Note: the PDK is modified. The flow below ran on ASAP7 with modified .lib files, in which the cells' delays, pin capacitances and power were randomly rescaled. The results are therefore not those of the original ASAP7. The other PDK files (.lef, .gds, wire RC) are unchanged.

## src/rtl/grid_turn_scheduler.sv

```systemverilog
// grid_turn_scheduler
// Owns the backtracking cursor for the grid search. The turn goes to one tile
// at a time, and given (pre-filled) tiles are stepped over one per cycle. The
// cursor moves forward or back on each tile's report. The scheduler ends in
// DONE_OK when it walks off the last tile and in DONE_FAIL when it backs off
// tile 0. A watchdog on the number of grants can also end a run in DONE_FAIL.
module grid_turn_scheduler #(
    parameter int ORDER      = 3,
    parameter int MAX_GRANTS = 0,
    localparam int LENGTH    = ORDER * ORDER,
    localparam int AREA      = LENGTH * LENGTH,
    localparam int CW        = $clog2(AREA)
) (
    input  logic            clock,
    input  logic            reset,
    input  logic            start,
    input  logic [AREA-1:0] given_mask,
    input  logic            tile_done,
    input  logic            tile_pass_back,
    output logic [CW-1:0]   cursor,
    output logic            turn_valid,
    output logic            turn_from_back,
    output logic            busy,
    output logic            done_success,
    output logic            done_failure,
    output logic            timed_out,
    output logic [31:0]     grant_count
);

    typedef enum logic [2:0] {
        ST_IDLE,
        ST_SEEK,
        ST_GRANT,
        ST_WAIT,
        ST_DONE_OK,
        ST_DONE_FAIL
    } state_t;

    localparam logic [CW-1:0] LAST_TILE   = CW'(AREA - 1);
    localparam logic [CW-1:0] FIRST_TILE  = '0;
    localparam logic [31:0]   GRANT_LIMIT = 32'(MAX_GRANTS);
    localparam bit            WATCHDOG_ON = (MAX_GRANTS != 0);

    state_t        state_reg, state_next;
    logic [CW-1:0] cursor_reg, cursor_next;
    logic          dir_back_reg, dir_back_next;     // 1 = cursor is retreating
    logic [31:0]   grant_count_reg, grant_count_next;
    logic          timed_out_reg, timed_out_next;

    logic [31:0]   grant_count_inc;
    logic          cursor_given;
    logic          at_last;
    logic          at_first;
    logic          launch;

    // Helper terms shared by the next-state logic
    always_comb begin
        grant_count_inc = (&grant_count_reg) ? grant_count_reg
                                             : grant_count_reg + 32'd1;
        cursor_given    = given_mask[cursor_reg];
        at_last         = (cursor_reg == LAST_TILE);
        at_first        = (cursor_reg == FIRST_TILE);
        launch          = start && (state_reg == ST_IDLE ||
                                    state_reg == ST_DONE_OK ||
                                    state_reg == ST_DONE_FAIL);
    end

    // State and datapath registers; reset wins over every other input
    always_ff @(posedge clock) begin
        if (reset) begin
            state_reg       <= ST_IDLE;
            cursor_reg      <= '0;
            dir_back_reg    <= 1'b0;
            grant_count_reg <= '0;
            timed_out_reg   <= 1'b0;
        end else begin
            state_reg       <= state_next;
            cursor_reg      <= cursor_next;
            dir_back_reg    <= dir_back_next;
            grant_count_reg <= grant_count_next;
            timed_out_reg   <= timed_out_next;
        end
    end

    // Next-state logic: seek past given tiles, grant, wait for the tile's report
    always_comb begin
        state_next       = state_reg;
        cursor_next      = cursor_reg;
        dir_back_next    = dir_back_reg;
        grant_count_next = grant_count_reg;
        timed_out_next   = timed_out_reg;

        if (launch) begin
            // Start from IDLE or from either DONE state behaves the same way
            state_next       = ST_SEEK;
            cursor_next      = '0;
            dir_back_next    = 1'b0;
            grant_count_next = '0;
            timed_out_next   = 1'b0;
        end else begin
            unique case (state_reg)
                ST_SEEK: begin
                    if (!cursor_given) begin
                        state_next = ST_GRANT;
                    end else if (!dir_back_reg) begin
                        if (at_last) begin
                            state_next = ST_DONE_OK;
                        end else begin
                            cursor_next = cursor_reg + CW'(1);
                        end
                    end else begin
                        if (at_first) begin
                            state_next = ST_DONE_FAIL;
                        end else begin
                            cursor_next = cursor_reg - CW'(1);
                        end
                    end
                end
                ST_GRANT: begin
                    grant_count_next = grant_count_inc;
                    if (WATCHDOG_ON && grant_count_inc == GRANT_LIMIT) begin
                        state_next     = ST_DONE_FAIL;
                        timed_out_next = 1'b1;
                    end else begin
                        state_next = ST_WAIT;
                    end
                end
                ST_WAIT: begin
                    if (tile_done) begin
                        if (!tile_pass_back) begin
                            if (at_last) begin
                                state_next = ST_DONE_OK;
                            end else begin
                                cursor_next   = cursor_reg + CW'(1);
                                dir_back_next = 1'b0;
                                state_next    = ST_SEEK;
                            end
                        end else begin
                            if (at_first) begin
                                state_next = ST_DONE_FAIL;
                            end else begin
                                cursor_next   = cursor_reg - CW'(1);
                                dir_back_next = 1'b1;
                                state_next    = ST_SEEK;
                            end
                        end
                    end
                end
                default: begin
                    // IDLE and DONE states hold everything until start
                end
            endcase
        end
    end

    // Outputs decoded directly from the state so they cannot overlap
    always_comb begin
        cursor         = cursor_reg;
        turn_valid     = (state_reg == ST_GRANT);
        turn_from_back = (state_reg == ST_GRANT) && dir_back_reg;
        busy           = (state_reg == ST_SEEK) || (state_reg == ST_GRANT) ||
                         (state_reg == ST_WAIT);
        done_success   = (state_reg == ST_DONE_OK);
        done_failure   = (state_reg == ST_DONE_FAIL);
        timed_out      = (state_reg == ST_DONE_FAIL) && timed_out_reg;
        grant_count    = grant_count_reg;
    end

endmodule

```

## config.mk

```make
export PLATFORM = asap7
export DESIGN_NAME = grid_turn_scheduler
export DESIGN_NICKNAME = d
export VERILOG_FILES = /design/src/rtl/grid_turn_scheduler.sv
export SDC_FILE = /design/constraint.sdc
export NUM_CORES = 1
export LEC_CHECK = 0
export BUFFER_PORTS_ARGS = -buffer_cell BUFx2_ASAP7_75t_R
export CAP_MARGIN = 20
export CORE_AREA = 1.2 1.2 11.9 12.1
export CORNER = TC
export CTS_BUF_LIST = BUFx8_ASAP7_75t_R
export DETAILED_ROUTE_END_ITERATION = 16
export DIE_AREA = 0 0 13.1 13.3
export HOLD_SLACK_MARGIN = 3.0
export PLACE_DENSITY = 0.78
export SYNTH_ARGS = -nofsm -noshare
export SYNTH_HDL_FRONTEND = slang
export SYNTH_SLANG_ARGS = --single-unit
export TC_NLDM_LIB_FILES = /design/modified/asap7sc7p5t_AO_RVT_TT_nldm_211120.lib /design/modified/asap7sc7p5t_INVBUF_RVT_TT_nldm_220122.lib /design/modified/asap7sc7p5t_OA_RVT_TT_nldm_211120.lib /design/modified/asap7sc7p5t_SIMPLE_RVT_TT_nldm_211120.lib /design/modified/asap7sc7p5t_SEQ_RVT_TT_nldm_220123.lib
```

## constraint.sdc

```tcl
# times in ps, capacitances in fF
create_clock -name clock -period 440 [get_ports clock]
set_input_delay 66 -clock clock [delete_from_list [all_inputs] [get_ports clock]]
set_output_delay 66 -clock clock [all_outputs]
set_load 1 [all_outputs]
```

## asap7_excerpts/config.mk

```make
# Excerpt of asap7/config.mk
# A value set with ?= is a default, which the design's own settings replace.
export DONT_USE_CELLS          = *x1p*_ASAP7* *xp*_ASAP7*
export DONT_USE_CELLS          += SDF* ICG*
export IO_PLACER_H             ?= M4
export IO_PLACER_V             ?= M5
export PLACE_DENSITY ?= 0.60
export MIN_ROUTING_LAYER       ?= M2
export MIN_CLK_ROUTING_LAYER   ?= M4
export MAX_ROUTING_LAYER       ?= M7
```

## asap7_excerpts/tech.lef

```lef
# Excerpt of asap7/lef/asap7_tech_1x_201209.lef
LAYER M2
  TYPE ROUTING ;
  DIRECTION HORIZONTAL ;
  WIDTH 0.018 ;
  PITCH 0.045 0.036 ;
END M2
LAYER M3
  TYPE ROUTING ;
  DIRECTION VERTICAL ;
  PITCH 0.036 ;
  WIDTH 0.018 ;
END M3
LAYER M4
  TYPE ROUTING ;
  DIRECTION HORIZONTAL ;
  PITCH 0.048 ;
  WIDTH 0.024 ;
END M4
LAYER M5
  TYPE ROUTING ;
  DIRECTION VERTICAL ;
  PITCH 0.048 ;
  WIDTH 0.024 ;
END M5
LAYER M6
  TYPE ROUTING ;
  DIRECTION HORIZONTAL ;
  PITCH 0.064 ;
  WIDTH 0.032 ;
END M6
LAYER M7
  TYPE ROUTING ;
  DIRECTION VERTICAL ;
  PITCH 0.064 ;
  WIDTH 0.032 ;
  TYPE ROUTING ;
  DIRECTION VERTICAL ;
END M7
# Excerpt of asap7/lef/asap7sc7p5t_28_R_1x_220121a.lef
SITE asap7sc7p5t
  CLASS CORE ;
  SIZE 0.054 BY 0.270 ;
END asap7sc7p5t
```

## asap7_excerpts/setRC.tcl

```tcl
# Excerpt of asap7/setRC.tcl
# Resistance in kohm and capacitance in fF, per um of wire. Final timing uses extracted values instead.
set_layer_rc -layer M2 -resistance 4.62311E-02 -capacitance 1.84542E-01
set_layer_rc -layer M3 -resistance 3.63251E-02 -capacitance 1.53955E-01
set_layer_rc -layer M4 -resistance 2.03083E-02 -capacitance 1.89434E-01
set_layer_rc -layer M5 -resistance 1.93005E-02 -capacitance 1.71593E-01
set_layer_rc -layer M6 -resistance 1.18619E-02 -capacitance 1.76146E-01
set_layer_rc -layer M7 -resistance 1.25311E-02 -capacitance 1.47030E-01
set_wire_rc -signal -resistance 3.23151E-02 -capacitance 1.73323E-01
set_wire_rc -clock -resistance 5.13971E-02 -capacitance 1.44549E-01
```

## asap7_excerpts/modified/cells.lib

```liberty
/* modified .lib: these are not the original PDK's values */
/* An excerpt, not the whole library; the values are the modified ones that the flow read. It holds,
   for a selection of cell families, the type with the most instances after synthesis. Some cells of
   the worst setup path after synthesis are included. Delay tables are given for some arcs of that
   path, cut to the rows and columns near its slews and loads. Where several tables fit an arc's
   edges, the slowest sets its delay; tables that set no delay on this path are left out. The other
   tables are samples, cut to their first index points. Units and nominal conditions, the same in
   each file, are given once. Other cells, attributes and tables are omitted. */
/* /design/modified/asap7sc7p5t_AO_RVT_TT_nldm_211120.lib (modified) */
library (asap7sc7p5t_AO_RVT_TT_nldm_211120) {
  delay_model : table_lookup;
  capacitive_load_unit (1,ff);
  leakage_power_unit : "1pW";
  time_unit : "1ps";
  voltage_unit : "1V";
  nom_voltage : 0.7;
  lu_table_template (delay_template_7x7_x1) {
    variable_1 : input_net_transition;
    variable_2 : total_output_net_capacitance;
  }
  cell (AO21x1_ASAP7_75t_R) {
    area : 0.08748;
    leakage_power () {
      value : 296.053;
    }
    pin (Y) {
      direction : output;
      function : "(A1 * A2) + (B)";
      timing () {
        related_pin : "A1";
        timing_sense : positive_unate;
        timing_type : combinational;
        cell_rise (delay_template_7x7_x1) {
          index_1 ("5, 10, 20");
          index_2 ("0.72, 1.44, 2.88");
          values ( \
            "12.9579, 15.5013, 20.1227", \
            "13.819, 16.361, 20.9783", \
            "15.4005, 17.9453, 22.5719" \
          );
        }
      }
    }
    pin (A1) {
      direction : input;
      capacitance : 0.405898;
    }
    pin (A2) {
      direction : input;
      capacitance : 0.416115;
    }
    pin (B) {
      direction : input;
      capacitance : 0.416638;
    }
  }
}
/* /design/modified/asap7sc7p5t_INVBUF_RVT_TT_nldm_220122.lib (modified) */
library (asap7sc7p5t_INVBUF_RVT_TT_nldm_211120) {
  lu_table_template (delay_template_7x7_x1) {
    variable_1 : input_net_transition;
    variable_2 : total_output_net_capacitance;
  }
  power_lut_template (power_template_7x7_x1) {
    variable_1 : input_transition_time;
    variable_2 : total_output_net_capacitance;
  }
  cell (BUFx2_ASAP7_75t_R) {
    area : 0.0729;
    leakage_power () {
      value : 274.216;
    }
    pin (Y) {
      direction : output;
      function : "A";
      internal_power () {
        related_pin : "A";
        rise_power (power_template_7x7_x1) {
          index_1 ("5, 10, 20");
          index_2 ("1.44, 2.88");
          values ( \
            "0.123393, 0.129294", \
            "0.120805, 0.126216", \
            "0.115418, 0.118872" \
          );
        }
      }
    }
    pin (A) {
      direction : input;
      capacitance : 0.400709;
    }
  }
  cell (BUFx6f_ASAP7_75t_R) {
    area : 0.1458;
    pin (Y) {
      direction : output;
      function : "A";
      timing () {
        related_pin : "A";
        timing_sense : positive_unate;
        timing_type : combinational;
        cell_fall (delay_template_7x7_x1) {
          index_1 ("10, 20");
          index_2 ("2.88, 5.76, 11.52");
          values ( \
            "17.8627, 20.1356, 23.9406", \
            "21.473, 23.7137, 27.5192" \
          );
        }
      }
    }
    pin (A) {
      direction : input;
      capacitance : 0.902153;
    }
  }
  cell (INVx1_ASAP7_75t_R) {
    area : 0.04374;
    leakage_power () {
      value : 100.783;
    }
    pin (Y) {
      direction : output;
      function : "!A";
      timing () {
        related_pin : "A";
        timing_sense : negative_unate;
        timing_type : combinational;
        cell_rise (delay_template_7x7_x1) {
          index_1 ("5, 10");
          index_2 ("0.72, 1.44, 2.88");
          values ( \
            "7.04529, 10.0381, 15.887", \
            "8.87335, 11.8482, 17.6592" \
          );
        }
      }
    }
    pin (A) {
      direction : input;
      capacitance : 0.557935;
    }
  }
}
/* /design/modified/asap7sc7p5t_OA_RVT_TT_nldm_211120.lib (modified) */
library (asap7sc7p5t_OA_RVT_TT_nldm_211120) {
  lu_table_template (delay_template_7x7_x1) {
    variable_1 : input_net_transition;
    variable_2 : total_output_net_capacitance;
  }
  cell (OA211x2_ASAP7_75t_R) {
    area : 0.11664;
    leakage_power () {
      value : 280.449;
    }
    pin (Y) {
      direction : output;
      function : "(A1 * B * C) + (A2 * B * C)";
      timing () {
        related_pin : "A1";
        timing_sense : positive_unate;
        timing_type : combinational;
        cell_fall (delay_template_7x7_x1) {
          index_1 ("20, 40");
          index_2 ("1.44, 2.88");
          values ( \
            "25.7298, 28.6153", \
            "29.3561, 32.2042" \
          );
        }
      }
    }
    pin (A1) {
      direction : input;
      capacitance : 0.366069;
    }
    pin (A2) {
      direction : input;
      capacitance : 0.387681;
    }
    pin (B) {
      direction : input;
      capacitance : 0.295359;
    }
    pin (C) {
      direction : input;
      capacitance : 0.303341;
    }
  }
}
/* /design/modified/asap7sc7p5t_SIMPLE_RVT_TT_nldm_211120.lib (modified) */
library (asap7sc7p5t_SIMPLE_RVT_TT_nldm_211120) {
  lu_table_template (delay_template_7x7_x1) {
    variable_1 : input_net_transition;
    variable_2 : total_output_net_capacitance;
  }
  power_lut_template (power_template_7x7_x1) {
    variable_1 : input_transition_time;
    variable_2 : total_output_net_capacitance;
  }
  cell (AND2x4_ASAP7_75t_R) {
    area : 0.1458;
    pin (Y) {
      direction : output;
      function : "(A * B)";
      timing () {
        related_pin : "B";
        timing_sense : positive_unate;
        timing_type : combinational;
        cell_rise (delay_template_7x7_x1) {
          index_1 ("20, 40");
          index_2 ("2.88, 5.76");
          values ( \
            "20.5718, 23.7144", \
            "24.8799, 28.1011" \
          );
        }
      }
    }
    pin (A) {
      direction : input;
      capacitance : 0.715974;
    }
    pin (B) {
      direction : input;
      capacitance : 0.690492;
    }
  }
  cell (AND3x1_ASAP7_75t_R) {
    area : 0.08748;
    leakage_power () {
      value : 219.657;
    }
    pin (Y) {
      direction : output;
      function : "(A * B * C)";
    }
    pin (A) {
      direction : input;
      capacitance : 0.412828;
    }
    pin (B) {
      direction : input;
      capacitance : 0.387111;
    }
    pin (C) {
      direction : input;
      capacitance : 0.386603;
    }
  }
  cell (NAND2x1_ASAP7_75t_R) {
    area : 0.08748;
    leakage_power () {
      value : 187.033;
    }
    pin (Y) {
      direction : output;
      function : "(!A) + (!B)";
      internal_power () {
        related_pin : "B";
        rise_power (power_template_7x7_x1) {
          index_1 ("5, 10");
          index_2 ("0.72, 1.44, 2.88");
          values ( \
            "0.151238, 0.157254, 0.162127", \
            "0.145288, 0.150002, 0.155454" \
          );
        }
      }
    }
    pin (A) {
      direction : input;
      capacitance : 0.881263;
    }
    pin (B) {
      direction : input;
      capacitance : 0.881395;
    }
  }
  cell (NAND2x2_ASAP7_75t_R) {
    area : 0.1458;
    pin (Y) {
      direction : output;
      function : "(!A) + (!B)";
      timing () {
        related_pin : "B";
        timing_sense : negative_unate;
        timing_type : combinational;
        cell_rise (delay_template_7x7_x1) {
          index_1 ("5, 10, 20");
          index_2 ("1.44, 2.88, 5.76");
          values ( \
            "7.70261, 10.4737, 15.8233", \
            "9.2655, 12.0111, 17.3002", \
            "12.1057, 15.2274, 20.5213" \
          );
        }
      }
    }
    pin (A) {
      direction : input;
      capacitance : 1.71062;
    }
    pin (B) {
      direction : input;
      capacitance : 1.81517;
    }
  }
  cell (NOR2x1_ASAP7_75t_R) {
    area : 0.08748;
    leakage_power () {
      value : 140.327;
    }
    pin (Y) {
      direction : output;
      function : "(!A * !B)";
      timing () {
        related_pin : "A";
        timing_sense : negative_unate;
        timing_type : combinational;
        cell_rise (delay_template_7x7_x1) {
          index_1 ("5, 10");
          index_2 ("0.72, 1.44");
          values ( \
            "7.21701, 9.39869", \
            "8.38622, 10.5851" \
          );
        }
      }
    }
    pin (A) {
      direction : input;
      capacitance : 0.680925;
    }
    pin (B) {
      direction : input;
      capacitance : 0.691682;
    }
  }
  cell (OR2x2_ASAP7_75t_R) {
    area : 0.08748;
    leakage_power () {
      value : 333.413;
    }
    pin (Y) {
      direction : output;
      function : "(A) + (B)";
      timing () {
        related_pin : "B";
        timing_sense : positive_unate;
        timing_type : combinational;
        cell_rise (delay_template_7x7_x1) {
          index_1 ("10, 20");
          index_2 ("1.44, 2.88, 5.76");
          values ( \
            "25.6524, 30.1806, 38.1446", \
            "30.0413, 34.4502, 42.3919" \
          );
        }
      }
    }
    pin (A) {
      direction : input;
      capacitance : 0.354702;
    }
    pin (B) {
      direction : input;
      capacitance : 0.364535;
    }
  }
  cell (TIELOx1_ASAP7_75t_R) {
    area : 0.04374;
    leakage_power () {
      value : 3.92375;
    }
    pin (L) {
      direction : output;
      function : "0";
    }
  }
  cell (XNOR2x1_ASAP7_75t_R) {
    area : 0.17496;
    pin (Y) {
      direction : output;
      function : "(A * B) + (!A * !B)";
      timing () {
        related_pin : "B";
        timing_sense : positive_unate;
        timing_type : combinational;
        when : "A";
        cell_rise (delay_template_7x7_x1) {
          index_1 ("5, 10, 20");
          index_2 ("0.72, 1.44");
          values ( \
            "22.658, 25.0912", \
            "23.9979, 26.4291", \
            "26.7097, 29.0833" \
          );
        }
      }
    }
    pin (A) {
      direction : input;
      capacitance : 1.53476;
    }
    pin (B) {
      direction : input;
      capacitance : 1.53151;
    }
  }
  cell (XNOR2x2_ASAP7_75t_R) {
    area : 0.16038;
    leakage_power () {
      value : 489.632;
    }
    pin (Y) {
      direction : output;
      function : "(A * B) + (!A * !B)";
    }
    pin (A) {
      direction : input;
      capacitance : 0.982382;
    }
    pin (B) {
      direction : input;
      capacitance : 0.949751;
    }
  }
}
/* /design/modified/asap7sc7p5t_SEQ_RVT_TT_nldm_220123.lib (modified) */
library (asap7sc7p5t_SEQ_RVT_TT_nldm_220123) {
  lu_table_template (delay_template_7x7) {
    variable_1 : input_net_transition;
    variable_2 : total_output_net_capacitance;
  }
  power_lut_template (passive_power_template_7x1) {
    variable_1 : input_transition_time;
  }
  cell (DFFHQNx1_ASAP7_75t_R) {
    area : 0.2916;
    leakage_power () {
      value : 340.011;
    }
    pin (QN) {
      direction : output;
      function : "IQN";
      timing () {
        related_pin : "CLK";
        timing_sense : non_unate;
        timing_type : rising_edge;
        cell_fall (delay_template_7x7) {
          index_1 ("5, 10, 20");
          index_2 ("1.44, 2.88");
          values ( \
            "57.7172, 67.1972", \
            "59.6978, 69.1787", \
            "63.4289, 72.9079" \
          );
        }
      }
    }
    pin (CLK) {
      direction : input;
      capacitance : 0.389284;
      internal_power () {
        when : "(!D * !QN)";
        fall_power (passive_power_template_7x1) {
          index_1 ("5, 10");
          values ( \
            "0.70582, 0.701598" \
          );
        }
      }
    }
    pin (D) {
      direction : input;
      capacitance : 0.458234;
    }
    ff (IQN,IQNN) {
      clocked_on : "CLK";
      next_state : "!D";
    }
  }
}
```

(results with the modified .lib)
Use of the excerpt's cells after synthesis:

Instances and area
* INVx1: number 78, total area 3.412 sq um
* BUFx2: number 55, total area 4.010 sq um
* DFFHQNx1: number 43, total area 12.539 sq um
* NAND2x1: number 42, total area 3.674 sq um
* AND3x1: number 38, total area 3.324 sq um
* OA211x2: number 31, total area 3.616 sq um
* AO21x1: number 25, total area 2.187 sq um
* OR2x2: number 21, total area 1.837 sq um
* NOR2x1: number 11, total area 0.962 sq um
* XNOR2x2: number 10, total area 1.604 sq um
* BUFx6f: number 3, total area 0.437 sq um
* XNOR2x1: number 2, total area 0.350 sq um
* AND2x4: number 2, total area 0.292 sq um
* NAND2x2: number 1, total area 0.146 sq um
* TIELOx1: number 1, total area 0.044 sq um
* types not in the excerpt (21): number 144, total area 15.732 sq um
* total: number 507, total area 54.165 sq um

Slew, load and delay along the worst setup path after synthesis:

Ideal clock, no wire load.

* path kind: register -> register
* launch clock arrival: 0.0 ps

Arcs
* DFFHQNx1: pins CLK -> QN, edge in and out rise -> fall, slew at the input 0.0 ps, fanout 5, output load 2.42 fF, cell delay 62.2 ps
* OR5x1: pins D -> Y, edge in and out fall -> fall, slew at the input 36.2 ps, fanout 3, output load 1.07 fF, cell delay 69.3 ps
* OR5x1: pins D -> Y, edge in and out fall -> fall, slew at the input 24.8 ps, fanout 2, output load 1.04 fF, cell delay 66.5 ps
* OR5x1: pins E -> Y, edge in and out fall -> fall, slew at the input 24.5 ps, fanout 3, output load 1.15 fF, cell delay 67.9 ps
* OA211x2: pins A1 -> Y, edge in and out fall -> fall, slew at the input 25.4 ps, fanout 1, output load 0.90 fF, cell delay 25.6 ps
* BUFx6f: pins A -> Y, edge in and out fall -> fall, slew at the input 10.0 ps, fanout 6, output load 4.58 fF, cell delay 19.2 ps
* NAND2x2: pins B -> Y, edge in and out fall -> rise, slew at the input 10.0 ps, fanout 6, output load 2.24 fF, cell delay 10.8 ps
* OR3x2: pins C -> Y, edge in and out rise -> rise, slew at the input 16.7 ps, fanout 3, output load 1.63 fF, cell delay 27.3 ps
* OR2x2: pins B -> Y, edge in and out rise -> rise, slew at the input 15.2 ps, fanout 2, output load 1.91 fF, cell delay 29.4 ps
* XNOR2x1: pins B -> Y, edge in and out rise -> rise, slew at the input 18.0 ps, fanout 1, output load 0.69 fF, cell delay 26.1 ps
* AND2x4: pins B -> Y, edge in and out rise -> rise, slew at the input 20.3 ps, fanout 1, output load 0.46 fF, cell delay 18.0 ps

* arrival time: 422.3 ps
* data required time: 425.6 ps
* setup slack: 3.4 ps

(results with the modified .lib)
==> reports/metrics.cfg <==
[setup_path]
worstPathCellList = OR4x2 > OR4x1 > OR5x1 > OA211x2 > NAND2x2 > OR3x2 > OR2x2 > XNOR2x1 > AND2x4
crit_family = simple AND/OR/NAND/NOR gates
cp.depth = 9
critical-path-slowest-cell = OR5x1
r2r_start = grant_count[7]$_SDFFE_PP0P_
r2r_cells = 9
arrival_ps = 461
end_kind = register
crit_buf_inv = 0
startpoint_type = register
reg2reg_to = grant_count[13]$_SDFFE_PP0P_
required_ps = 475
path_class = register to register
reg2reg_slack_ps = 14
critPathMaxStageDelay_ps = 72
crit_path_max_fanout = 6

[placed_design]
port_buffers = 129
gp_congestion = 0.557
dpl.hpwl_mm = 1.01

[floorplan]
io_pins = 131
rows = 39
die_width_um = 13.1
design.core.area_um2 = 112
die-area_um2 = 174
fp.dieH_um = 13.3
initial_core_util = 0.484

[synthesis]
ys_async_sr_fraction = 0
synthCells = 507
synth_cell_types = 36
ys_warn_count = 1
synthDominantCellAreaShare = 0.231
synth_seq_area_share = 0.231
synth_top_cell_by_area = DFFHQNx1
yosysMostFrequentCell = INVx1
synth_area_um2 = 54.2
synth_flop_cell = DFFHQNx1
syn_nets = 593
synth_area_leaders = DFFHQNx1 23%, BUFx2 7.4%, NAND2x1 6.8%
postSynthAreaPerCell_um2 = 0.107
synth.ff_latch_count = 43
yosys-top-cells-count = 78 x INVx1, 55 x BUFx2, 43 x DFFHQNx1, 42 x NAND2x1, 38 x AND3x1

[global_routing]
grt_max_degree = 33
grt_usage = 0.0829
grt_overflow = 0
grt_pass1_wl_mm = 1.92
grt_pass1_vias = 4375

[cts]
clock_path_buffers = 2
cts_root_buf = BUFx8
numCtsBuffers = 5
clk_pin_slew_ps = 16
cts_tree = built
ctsResizeCount = 0
clk_latency_ps = 47
clock_sink_count = 43
htree_levels = 2

[drt]
dr.pass1.iters = 4
drcViolationCount = 0
vias = 4632
finalWirelength_mm = 1.23
first_iter_violations = 80
wl_per_cell_um = 1.82
avgViaCountPerCell = 6.83
ant_nets = 0

[sta]
setup_violations = 0
worst_pin_slew_ps = 83.4
rsz0062_at_grt = no
fin_tns_setup_ps = 0
hold_viol_final = 0
clock.fmax_mhz = 2350
timing.final.crit_share = 0.968
skew_ps = 2.56
slew_violations = 0
slew_headroom = 0.739
finalCriticalPeriod_ps = 426

[finish]
post-route-util = 0.570
nets = 685
largest_reg_flops = 32
areaGrowthSynthToFinish_pct = 18.0
diodes = 0
final_layout_size_suffix_gt1_frac = 0.452

[pwr]
peakVddDrop_v = 0.00279
p_leak_nw = 125
power-per-cell-area_nw_per_um2 = 5780

[worst_hold_path]
hold_path_end = state_reg[0]$_SDFFE_PP0P_
hold_class = input port to register
hold_path_depth = 2
min_from = reset

[flow_run]
maxCapViolations = 0

[outcome]
status = complete, no violations

-- cell families (layout without fill, tap and decap cells) --
kind of cell / count (synthesis) / in the layout / share of synthesized area
xor+xnor: 12 / 12 / 0.0361
compound gates: 126 / 126 / 0.263
simple gates: 185 / 185 / 0.317
other cells: 1 / 1 / 0.000808
flops: 43 / 43 / 0.231
buf+inv: 140 / 233 / 0.152
-- per-stage QoR --
stage | std cells | hold WS, ps | instance area, µm² | setup WS, ps | power, mW
after floorplan | 507 | 54.6 | 54.2 | 3.35 | 0.281
after global placement | 667 | 57.3 | 62.4 | 14.7 | 0.300
after detailed placement | 667 | 58.0 | 62.4 | 4.68 | 0.302
after CTS | 675 | 26.4 | 63.6 | 4.49 | 0.369
after global routing | 678 | 25.4 | 63.9 | 0.453 | 0.381
final | 678 | 26.9 | 63.9 | 13.9 | 0.369
-- layer usage --
layer | part of all wire | track usage | vias up | wire, µm
M7 | 0 | 0 | - | 0
M6 | 0 | 0 | 0 | 0
M5 | 0.070 | 0.0387 | 0 | 86
M4 | 0.14 | 0.0437 | 84 | 170
M3 | 0.44 | 0.151 | 323 | 538
M2 | 0.35 | 0.177 | 2361 | 435
M1 | - | - | 1864 | -
-- placed cells by master, fill, tap and decap left out --
cell / count
OA22x2: 4
AND3x1: 38
BUFx8: 6
AND2x4: 2
INVx1: 78
INVx5: 1
AND4x1: 4
NAND2x2: 1
AOI21x1: 12
TIELOx1: 1
AO32x1: 5
BUFx2: 129
OR3x1: 20
AO221x1: 8
OA21x2: 17
XNOR2x1: 2
OAI21x1: 21
DFFHQNx2: 1
OR4x1: 6
DFFHQNx1: 42
INVx3: 1
AND2x2: 22
AND5x1: 2
AO21x1: 25
OA211x2: 31
BUFx3: 17
OR5x2: 1
NAND2x1: 42
NOR2x1: 11
OR5x1: 6
OR4x2: 3
XNOR2x2: 10
NOR3x1: 1
OR2x4: 2
NAND3x1: 2
BUFx6f: 1
AOI211x1: 3
OR3x2: 1
OR2x2: 21
-- worst max path at each step --
stage                                 start                           end  slack [ps]
5_1_grt        grant_count[14]$_SDFFE_PP0P_  grant_count[13]$_SDFFE_PP0P_         0.5
3_5_place_dp   grant_count[13]$_SDFFE_PP0P_  grant_count[13]$_SDFFE_PP0P_           5
6_report        grant_count[7]$_SDFFE_PP0P_  grant_count[13]$_SDFFE_PP0P_          14
4_1_cts        grant_count[13]$_SDFFE_PP0P_  grant_count[13]$_SDFFE_PP0P_           4
2_1_floorplan  grant_count[12]$_SDFFE_PP0P_  grant_count[13]$_SDFFE_PP0P_           3
3_3_place_gp   grant_count[13]$_SDFFE_PP0P_  grant_count[13]$_SDFFE_PP0P_          15
-- layout make-up --
| cell class | instances | area, µm² |
|---|---|---|
| repair buffers | 147 | 11.0 |
| multi-input cells | 323 | 33.4 |
| inverters | 78 | 3.41 |
| clock inverters | 2 | 0.175 |
| clock buffers | 6 | 1.05 |
| tie cells | 1 | 0.0437 |
| well taps | 78 | 2.27 |
| fillers | 598 | 48.1 |
| flip-flops and latches | 43 | 12.6 |
-- report_power, final --
| part | switching [mW] | internal, mW | total, mW |
|---|---|---|---|
| combinational | 0.0712 | 0.0687 | 0.140 |
| clock | 0.0352 | 0.0353 | 0.0705 |
| sequential | 0.00665 | 0.152 | 0.159 |
-- what timing repair did --
item,4_1_cts,5_1_grt
setup buffers,0,3
hold buffers,0,0
endpoints found under the setup margin,0,2
Note: power is estimated with default switching activity, not from simulation.
